[src/rtl/regfile_sequencer.sv]
// Control stage in front of a 32x32 register bank: one transaction per request, reads before write.
// Optional bus X/Z capture checks are compiled in when REGSEQ_BUS_XCHECK_EN is defined.
module regfile_sequencer #(
   parameter int NUM_REGS = 32,
   parameter int ADDR_W   = 5,
   parameter int DATA_W   = 32
) (
   input  logic                clk,
   input  logic                reset_n,
   input  logic                req_valid,
   output logic                req_ready,
   input  logic [ADDR_W-1:0]   rs1_addr,
   input  logic [ADDR_W-1:0]   rs2_addr,
   input  logic [ADDR_W-1:0]   rd_addr,
   input  logic                rd_we,
   input  logic [DATA_W-1:0]   rd_data,
   output logic                rsp_valid,
   input  logic                rsp_ready,
   output logic [DATA_W-1:0]   rs1_data,
   output logic [DATA_W-1:0]   rs2_data,
   output logic [NUM_REGS-1:0] reg_load,
   output logic [DATA_W-1:0]   reg_wdata,
   output logic [NUM_REGS-1:0] reg_out0_en,
   output logic [NUM_REGS-1:0] reg_out1_en,
   input  logic [DATA_W-1:0]   bus0,
   input  logic [DATA_W-1:0]   bus1
);

   typedef enum logic [1:0] {IDLE, READ, WRITE, RESP} state_t;

   state_t              state_reg;
   logic [ADDR_W-1:0]   rs1_reg;
   logic [ADDR_W-1:0]   rs2_reg;
   logic [ADDR_W-1:0]   rd_reg;
   logic                we_reg;
   logic [DATA_W-1:0]   wdata_reg;
   logic [DATA_W-1:0]   rs1_data_reg;
   logic [DATA_W-1:0]   rs2_data_reg;

   always_ff @(posedge clk) begin
      if (!reset_n) begin
         state_reg    <= IDLE;
         rs1_reg      <= '0;
         rs2_reg      <= '0;
         rd_reg       <= '0;
         we_reg       <= 1'b0;
         wdata_reg    <= '0;
         rs1_data_reg <= '0;
         rs2_data_reg <= '0;
      end else begin
         case (state_reg)
            IDLE: begin
               if (req_valid) begin
                  rs1_reg   <= rs1_addr;
                  rs2_reg   <= rs2_addr;
                  rd_reg    <= rd_addr;
                  we_reg    <= rd_we;
                  wdata_reg <= rd_data;
                  state_reg <= READ;
               end
            end
            READ: begin
               // Entry 0 is never enabled onto a bus, so its bus value is floating.
               rs1_data_reg <= (rs1_reg == '0) ? '0 : bus0;
               rs2_data_reg <= (rs2_reg == '0) ? '0 : bus1;
               state_reg    <= WRITE;
            end
            WRITE: state_reg <= RESP;
            RESP: begin
               if (rsp_ready)
                  state_reg <= IDLE;
            end
            default: state_reg <= IDLE;
         endcase
      end
   end

`ifdef REGSEQ_BUS_XCHECK_EN
   always_ff @(posedge clk) begin
      if (reset_n && state_reg == READ) begin
         if (rs1_reg != '0)
            assert (^bus0 !== 1'bx)
               else $error("bus capture fail: rs1=%0d bus=%b", rs1_reg, bus0);
         if (rs2_reg != '0)
            assert (^bus1 !== 1'bx)
               else $error("bus capture fail: rs2=%0d bus=%b", rs2_reg, bus1);
      end
      if (reset_n && state_reg == WRITE && reg_load != '0)
         assert (^reg_wdata !== 1'bx)
            else $error("write data has X/Z bits: %b", reg_wdata);
   end
`endif

   // Strobes are gated by reset_n so an aborted write never reaches the bank's negedge sample.
   logic read_active;
   logic load_active;

   assign read_active = reset_n && (state_reg == READ);
   assign load_active = reset_n && (state_reg == WRITE) && we_reg && (rd_reg != '0);

   generate
      for (genvar gi = 0; gi < NUM_REGS; gi++) begin : g_decode
         if (gi == 0) begin : g_zero
            assign reg_load[gi]    = 1'b0;
            assign reg_out0_en[gi] = 1'b0;
            assign reg_out1_en[gi] = 1'b0;
         end else begin : g_reg
            assign reg_load[gi]    = load_active && (rd_reg == ADDR_W'(gi));
            assign reg_out0_en[gi] = read_active && (rs1_reg == ADDR_W'(gi));
            assign reg_out1_en[gi] = read_active && (rs2_reg == ADDR_W'(gi));
         end
      end
   endgenerate

   assign req_ready = reset_n && (state_reg == IDLE);
   assign rsp_valid = reset_n && (state_reg == RESP);
   assign rs1_data  = rs1_data_reg;
   assign rs2_data  = rs2_data_reg;
   assign reg_wdata = wdata_reg;

endmodule

[config.mk]
export PLATFORM = asap7
export DESIGN_NAME = regfile_sequencer
export DESIGN_NICKNAME = d
export VERILOG_FILES = /design/src/rtl/regfile_sequencer.sv
export SDC_FILE = /design/constraint.sdc
export NUM_CORES = 1
export LEC_CHECK = 0
export ABC_AREA = 1
export BUFFER_PORTS_ARGS = -buffer_cell BUFx2_ASAP7_75t_R
export CAP_MARGIN = 20
export CORE_ASPECT_RATIO = 1.5
export CORE_MARGIN = 1
export CORE_UTILIZATION = 34
export CORNER = TC
export DETAILED_ROUTE_END_ITERATION = 6
export PLACE_DENSITY = 0.66
export SLEW_MARGIN = 0
export SYNTH_ARGS = -nofsm -noshare
export SYNTH_HDL_FRONTEND = slang
export SYNTH_SLANG_ARGS = --single-unit
[constraint.sdc]
# times in ps, capacitances in fF
create_clock -name clk -period 590 [get_ports clk]
set_clock_uncertainty 15 [all_clocks]
set_input_delay 29.5 -clock clk [delete_from_list [all_inputs] [get_ports clk]]
set_output_delay 29.5 -clock clk [all_outputs]
set_load 2 [all_outputs]
==> flow_summary.toml, run 1 <==
[critical_path]
ff2ff_path_depth = 6
startpoint_type = "flop"
r2r_start = "state_reg[0]$_SDFFE_PN0P_"
worstSetupEndpoint = "reg_out0_en[24]"
critical_path_class = "flop to primary output"
critPathCaptureType = "primary output"
cp.arrival_ps = 443
cpPeakStageDelay_ps = 114
r2r_end = "rs1_data[29]$_SDFFE_PN0P_"
crit_path_cell_trace = "INVx2 -> NAND2x2 -> OR3x1 -> NOR2x1 -> BUFx2"
cp_max_fo = 41
cp.required_ps = 546
cp_slowest_cell = "OR3x1"
cp-startpoint = "state_reg[0]$_SDFFE_PN0P_"
r2r_slack_ps = 177

[power_and_ir_drop]
power.clock.fraction = 0.326
switching_share = 0.314
power.internal_mw = 0.556
combPwrFrac = 0.329
power_frac_seq = 0.345
p_leak_nw = 139
power_density_mw_per_mm2 = 5170
total_power_mw = 0.810
ir_drop_mv = 1.79
p_sw_mw = 0.254

[synthesis]
ys_types = 26
synth_top_area_share = 0.339
ys_ff_latch = 114
synth_top_flop_cell = "DFFHQNx1"
async_reset_ff_frac = 0
synthTopCellsByArea = "DFFHQNx1 34%, AOI21x1 13%, OAI21x1 13%"
syn_area_um2 = 98.0
synth_commonest_cells = "171 x INVx1, 114 x DFFHQNx1, 112 x AOI21x1, 112 x OAI21x1, 79 x NOR2x1"
syn_area_per_cell_um2 = 0.119
yosysMostFrequentCell = "INVx1"
synth_seq_area_share = 0.339
synth_top_cell_by_area = "DFFHQNx1"
ys_warn_count = 1
synthCells = 827

[clocking]
path_clk_slew_ps = 14
clk_path_buf_depth = 2
cts_tree = "done"
insertion_delay_ps = 88
cts_made_buffers = 17
cts-root-buf = "BUFx4"
cts_resized = 0
clock-sinks = 114
htree_levels = 4

[placement]
place_congestion = 0.543
placedInstanceArea_um2 = 118
io_buffer_count = 306
hpwlAfterDp_mm = 1.91
place_ws_ps = 195
place_inst = 1225

[final_layout]
final_cell_area_um2 = 157
area_growth_pct = 59.8
antennaDiodeCount = 0
utilization = 0.552
fin_nets = 1662
fillerInstances = 1386
final_cells = 1710
drive_gt1_frac = 0.539

[sta]
hold_viol_final = 0
max_slew_margin = 0.313
tightest_slew_ps = 220
holdWs_ps = 12.0
timing.final.max_slew_violations = 0
setup_violations = 0
period_needed_ps = 487
finalSetupTns_ps = 0
fin_crit_sh = 0.826
setup_ws_ps = 103
max_freq_ghz = 2.05
rsz0062_at_grt = "no"

[route]
drt_iter0_drc = 117
via_per_inst = 5.72
drc = 0
dr.pass1.iters = 4
ant_nets = 0
vias = 9774
wire_per_inst_um = 1.73
drt-total-wl_mm = 2.96

[job]
drv_cap = 0

[global_route]
grt_pass1_vias = 8740
grt_overflow_total = 0
grt_pass1_wl_mm = 4.28
grt_max_degree = 73
track_usage = 0.0935

[die]
initial_core_util = 0.346
die_h_um = 22.8
num_rows = 76
die_area_um2 = 362
core_um2 = 284
die_w_um = 15.9
num_io_pins = 310

[worst_hold_path]
min_path_type = "input pin to flop"
min_delay_path_depth = 7

[status]
status = "completed"
[repair_timing]
item	CTS	global route
endpoints found under the hold margin	114	51
hold buffers	252	202
endpoints found under the setup margin	0	0
setup buffers	0	0
[cell usage in the layout, fill, tap and decap left out, drive strengths merged]
| cell type | n |
|---|---|
| INV | 176 |
| BUF | 800 |
| NOR3 | 5 |
| DFFHQN | 114 |
| OA21 | 2 |
| OR4 | 18 |
| OR3 | 28 |
| AO21 | 64 |
| OAI21 | 112 |
| NAND2 | 16 |
| TIELO | 3 |
| AND2 | 7 |
| OA211 | 1 |
| AND3 | 1 |
| NAND3 | 2 |
| NOR2 | 97 |
| AOI21 | 112 |
[critical path: cells and delay by family, from the launching register on]
kind	cells	cell delay (ps)
flip-flops	1	68
AND/OR/NAND/NOR	3	222
buffers and inverters	2	51
[routing by layer]
metal / wire length [µm] / GRT usage
M5: 207 / 0.0499
M2: 903 / 0.163
M3: 1590 / 0.206
M4: 267 / 0.0358
M6: 0 / 0
M7: 0 / 0
[cell type report]
type	count	area [µm²]	share of cell area
clock buffers	30	5.06	0.0323
clock inverters	1	0.0729	0.000466
inverters	175	7.76	0.0495
multi-input cells	465	49.4	0.316
flip-flops and latches	114	33.2	0.212
well taps	152	4.43	0.0283
tie cells	3	0.131	0.000838
repair buffers	770	56.5	0.361
[worst min path at each step]
| stage | slack [ps] | from | endpoint |
|---|---|---|---|
| 2_1_floorplan | 17 | bus1[10] | rs2_data[10]$_SDFFE_PN0P_ |
| 3_3_place_gp | 36 | bus0[9] | rs1_data[9]$_SDFFE_PN0P_ |
| 3_5_place_dp | 36 | bus1[20] | rs2_data[20]$_SDFFE_PN0P_ |
| 4_1_cts | -55 | rd_data[0] | reg_wdata[0]$_SDFFE_PN0P_ |
| 5_1_grt | 8 | rd_data[31] | reg_wdata[31]$_SDFFE_PN0P_ |
| 6_report | 12 | bus0[10] | rs1_data[10]$_SDFFE_PN0P_ |
[cell families after synthesis]
kind of cell / synth area share
AOI/OAI and AO/OA: 0.327
and+or+nand+nor: 0.177
other: 0.000446
DFF: 0.339
buffers and inverters: 0.156
[power by group through the flow]
stage	combinational (mW)	sequential [mW]	clock [mW]
final	0.266	0.280	0.264
after global routing	0.279	0.281	0.275
after CTS	0.234	0.279	0.266
after detailed placement	0.192	0.286	0
after global placement	0.191	0.286	0
after floorplan	0.161	0.280	0
Power figures use the tool's default switching activity.
==> run 2, diff against run 1 <==
--- a/config.mk
+++ b/config.mk
@@ -13,7 +13,7 @@
 export CORE_UTILIZATION = 34
 export CORNER = TC
 export DETAILED_ROUTE_END_ITERATION = 6
-export PLACE_DENSITY = 0.66
+export PLACE_DENSITY = 0.68
 export SLEW_MARGIN = 0
 export SYNTH_ARGS = -nofsm -noshare
 export SYNTH_HDL_FRONTEND = slang
==> constraint.sdc (replaced) <==
# times in ps, capacitances in fF
create_clock -name clk -period 418 [get_ports clk]
set_clock_uncertainty 15 [all_clocks]
set_input_delay 20.9 -clock clk [delete_from_list [all_inputs] [get_ports clk]]
set_output_delay 20.9 -clock clk [all_outputs]
set_load 2 [all_outputs]
==> flow_summary.toml, run 2 (synthesized netlist as in run 1, its figures left out) <==
[die]
core_um2 = 284
die_w_um = 15.9
num_io_pins = 310
die_area_um2 = 362
die_h_um = 22.8
num_rows = 76
initial_core_util = 0.346

[final_layout]
utilization = 0.553
fin_nets = 1670
final_cells = 1716
layout_commonest_cell = "BUFx2"
final_cell_area_um2 = 157
antennaDiodeCount = 0
mostFrequentLayoutCells = "769 x BUFx2, 169 x INVx1, 114 x DFFHQNx1"
area_growth_pct = 60.1
drive_gt1_frac = 0.543

[global_route]
grt_pass1_vias = 8884
grt_overflow_total = 0
grt_max_degree = 68
top_usage_layer = "M3"
gr-usage-m3 = 0.190
grt_pass1_wl_mm = 4.25
grt_util_m4 = 0.0374
track_usage = 0.0921
m2_usage = 0.171

[clocking]
cts_tree = "done"
postCtsSetupRepairBufs = 0
htree_levels = 4
clk_path_buf_depth = 2
clock-sinks = 114
path_clk_slew_ps = 14
cts_made_buffers = 17
insertion_delay_ps = 83
cts-root-buf = "BUFx4"

[sta]
period_needed_ps = 393
holdWs_ps = 5.10
rsz0062_at_grt = "no"
setup_ws_ps = 25.2
max_freq_ghz = 2.55
finalSetupTns_ps = 0
timing.final.max_slew_violations = 0
max_slew_margin = 0.356
hold_viol_final = 0
fin_crit_sh = 0.940
setup_violations = 0
tightest_slew_ps = 206

[power_and_ir_drop]
total_power_mw = 1.14
ir_drop_mv = 2.36
power_density_mw_per_mm2 = 7250
p_leak_nw = 139

[worst_hold_path]
min_path_type = "input pin to flop"

[status]
status = "completed"

[critical_path]
critical_path_class = "flop to primary output"
cp.required_ps = 382
startpoint_type = "flop"
cp.arrival_ps = 357
cp_max_fo = 33
critPathCaptureType = "primary output"

[placement]
place_inst = 1226
hpwlAfterDp_mm = 1.87
io_buffer_count = 306
place_congestion = 0.545
placedInstanceArea_um2 = 118
place_ws_ps = 49.9

[route]
drt_iter0_drc = 189
dr.pass1.iters = 4
via_per_inst = 5.86
drc = 0
wire_per_inst_um = 1.73
vias = 10056
drt-total-wl_mm = 2.97
ant_nets = 0

[job]
drv_cap = 0
## run 2: cell types whose count changed in the layout (fill, tap and decap cells not counted)
cell    previous run  this run
BUFx4f             5         4
BUFx3              7        10
OR3x1             28        25
OR3x2              0         3
BUFx6f             3         1
INVx3              2         3
BUFx2            764       769
## run 2: layout make-up
cell class | count | area (µm²)
timing repair buffer | 778 | 56.9
fill | 1362 | 127
clock buffer | 27 | 4.80
multi-input combinational | 465 | 49.5
sequential | 114 | 33.2
tap | 152 | 4.43
clock inverter | 2 | 0.146
inverter | 175 | 7.76
tie | 3 | 0.131
## run 2: where the power goes
group / switching, mW / internal [mW]
combinational: 0.203 / 0.174
clock: 0.134 / 0.230
sequential: 0.0230 / 0.372
total: 0.360 / 0.777
## run 2: timing repair
| item | in CTS | in global routing |
|---|---|---|
| hold buffers | 252 | 209 |
| hold endpoints to repair | 114 | 53 |
| endpoints found under the setup margin | 6 | 13 |
| gates resized for setup | 1 | 2 |
## run 2: worst paths after layout
kind / to / startpoint / cells past startpoint / slack (ps)
hold / removal: rs2_data[26]$_SDFFE_PN0P_ / bus1[26] / 7 / 5
setup reg to reg: rs2_data[13]$_SDFFE_PN0P_ / rs2_reg[0]$_SDFFE_PN0P_ / 7 / 78
hold reg to reg: rs1_data[28]$_SDFFE_PN0P_ / rs1_data[28]$_SDFFE_PN0P_ / 3 / 68
setup / recovery: reg_out0_en[16] / rs1_reg[2]$_SDFFE_PN0P_ / 4 / 25
## run 2: layer usage
metal	wire length [µm]	up-vias
M6	0	0
M2	917	5109
M1	-	4056
M3	1540	667
M4	297	222
M5	212	2
M7	0	-
## run 2: critical path, cell delays in order, from the launching register on
cell and delay, ps:
DFFHQNx1 77, AND2x2 41, NAND2x2 77, NOR2x2 32, BUFx2 30
==> run 3, diff against run 2 <==
--- a/config.mk
+++ b/config.mk
@@ -10,10 +10,11 @@
 export CAP_MARGIN = 20
 export CORE_ASPECT_RATIO = 1.5
 export CORE_MARGIN = 1
-export CORE_UTILIZATION = 34
+export CORE_UTILIZATION = 46
 export CORNER = TC
 export DETAILED_ROUTE_END_ITERATION = 6
-export PLACE_DENSITY = 0.68
+export PLACE_DENSITY = 0.85
+export RECOVER_POWER = 25
 export SLEW_MARGIN = 0
 export SYNTH_ARGS = -nofsm -noshare
 export SYNTH_HDL_FRONTEND = slang
==> flow_summary.toml, run 3 (synthesized netlist as in run 1, its figures left out) <==
[status]
status = "completed"

[sta]
fin_crit_sh = 0.972
max_slew_margin = 0.382
max_freq_ghz = 2.46
setup_violations = 0
tightest_slew_ps = 198
hold_viol_final = 0
setup_ws_ps = 11.7
timing.final.max_slew_violations = 0
period_needed_ps = 406

[route]
m2Wirelength_um = 918
dr.pass1.iters = 4
routed-wl-m3_mm = 1.77
drc = 0
m4WireLength_um = 328
drt_iter0_drc = 153
wire_per_inst_um = 1.95
ant_nets = 0
vias = 10498
via_per_inst = 6.20
drt-total-wl_mm = 3.31

[clocking]
clock-sinks = 114
cts_made_buffers = 17
path_clk_slew_ps = 14
cts-root-buf = "BUFx4"
cts_tree = "done"
clk_path_buf_depth = 2
htree_levels = 4
insertion_delay_ps = 83

[worst_hold_path]
min_path_type = "input pin to flop"
min_to = "reg_wdata[5]$_SDFFE_PN0P_"
min_delay_path_depth = 7
hp-start = "rd_data[5]"

[critical_path]
cp.arrival_ps = 370
r2r_start = "rs1_reg[0]$_SDFFE_PN0P_"
r2r_slack_ps = 87
cp_slowest_cell = "OR3x1"
crit_path_cell_trace = "INVx2 -> NAND2x2 -> OR3x1 -> NOR2x1 -> BUFx2"
cp.required_ps = 382
cpPeakStageDelay_ps = 97
critPathCaptureType = "primary output"
cp_max_fo = 16
critical_path_class = "flop to primary output"
startpoint_type = "flop"
ff2ff_path_depth = 6
r2r_end = "rs1_data[13]$_SDFFE_PN0P_"
cp_top_family = "simple AND/OR/NAND/NOR gates"
path_buf_inv = 2

[global_route]
grt_pass1_wl_mm = 4.39
grt_overflow_total = 0
grt_max_degree = 66
grt_pass1_vias = 9031
track_usage = 0.123

[die]
num_rows = 65
die_w_um = 13.9
core_um2 = 208
die_area_um2 = 277
num_io_pins = 310
initial_core_util = 0.470
die_h_um = 19.9

[power_and_ir_drop]
ir_drop_mv = 3.87
p_sw_mw = 0.372
power.clock.fraction = 0.334
switching_share = 0.317
power_density_mw_per_mm2 = 7480
total_power_mw = 1.17
power_frac_seq = 0.338
p_leak_nw = 140
power.internal_mw = 0.800
combPwrFrac = 0.328

[final_layout]
mostFrequentLayoutCells = "766 x BUFx2, 169 x INVx1, 114 x DFFHQNx1"
layout_commonest_cell = "BUFx2"
area_growth_pct = 59.8
fin_nets = 1668
drive_gt1_frac = 0.542
antennaDiodeCount = 0

[placement]
hpwlAfterDp_mm = 1.75
place_congestion = 0.559
io_buffer_count = 306
place_ws_ps = 93.9

[job]
drv_cap = 0
## run 3: layer usage
| metal | GRT usage | vias up | share of wire |
|---|---|---|---|
| M7 | 0 | - | 0 |
| M6 | 0 | 2 | 0 |
| M5 | 0.0568 | 2 | 0.086 |
| M4 | 0.0422 | 252 | 0.099 |
| M3 | 0.279 | 814 | 0.54 |
| M2 | 0.218 | 5374 | 0.28 |
| M1 | - | 4054 | - |
## run 3: power groups by stage
stage | clock (mW) | sequential [mW] | combinational (mW)
floorplan | 0 | 0.395 | 0.227
global route | 0.400 | 0.398 | 0.398
finish | 0.391 | 0.396 | 0.384
global placement | 0 | 0.403 | 0.267
detailed placement | 0 | 0.403 | 0.269
CTS | 0.388 | 0.395 | 0.327
## run 3: worst max-delay path by stage
stage / slack [ps] / cells after the start / end / from
after global routing: -2 / 5 / reg_out1_en[18] / state_reg[0]$_SDFFE_PN0P_
after global placement: 100 / 5 / reg_out0_en[20] / state_reg[0]$_SDFFE_PN0P_
after CTS: 5 / 5 / reg_out0_en[19] / state_reg[0]$_SDFFE_PN0P_
final: 12 / 5 / reg_out1_en[18] / state_reg[0]$_SDFFE_PN0P_
after floorplan: 185 / 6 / reg_out0_en[10] / state_reg[0]$_SDFFE_PN0P_
after detailed placement: 94 / 5 / reg_out0_en[19] / state_reg[0]$_SDFFE_PN0P_
## run 3: area by class of cell
| type | instances | area (µm²) |
|---|---|---|
| repair buffers | 776 | 56.9 |
| fillers | 798 | 51.8 |
| multi-input cells | 465 | 49.5 |
| flip-flops and latches | 114 | 33.2 |
| inverters | 175 | 7.76 |
| clock buffers | 31 | 5.35 |
| well taps | 130 | 3.79 |
| tie cells | 3 | 0.131 |
## run 3: repair_timing
action / CTS / global route
gates resized for setup: 0 / 1
setup endpoints to repair: 0 / 7
hold buffers: 248 / 208
endpoints found under the hold margin: 114 / 52
setup buffers: 0 / 0
## run 3: through the flow
step           setup TNS [ps]  hold WS, ps  utilization  instances  instance area (µm²)
2_1_floorplan               0         8.25            -        829                 98.1
3_3_place_gp                0         26.8        0.566       1207                  118
3_5_place_dp                0         27.3        0.566       1207                  118
4_1_cts                     0        -59.5        0.679       1486                  141
5_1_grt                 -2.50         4.45        0.751       1694                  157
6_report                    0         6.38        0.751       1694                  157
## run 3: worst reg2reg max path: stages (launching register included)
cell and delay [ps]:
DFFHQNx1 77, AND2x2 41, NAND2x2 85, OAI21x1 34
BUFx2 29, AOI21x1 14, BUFx2 22
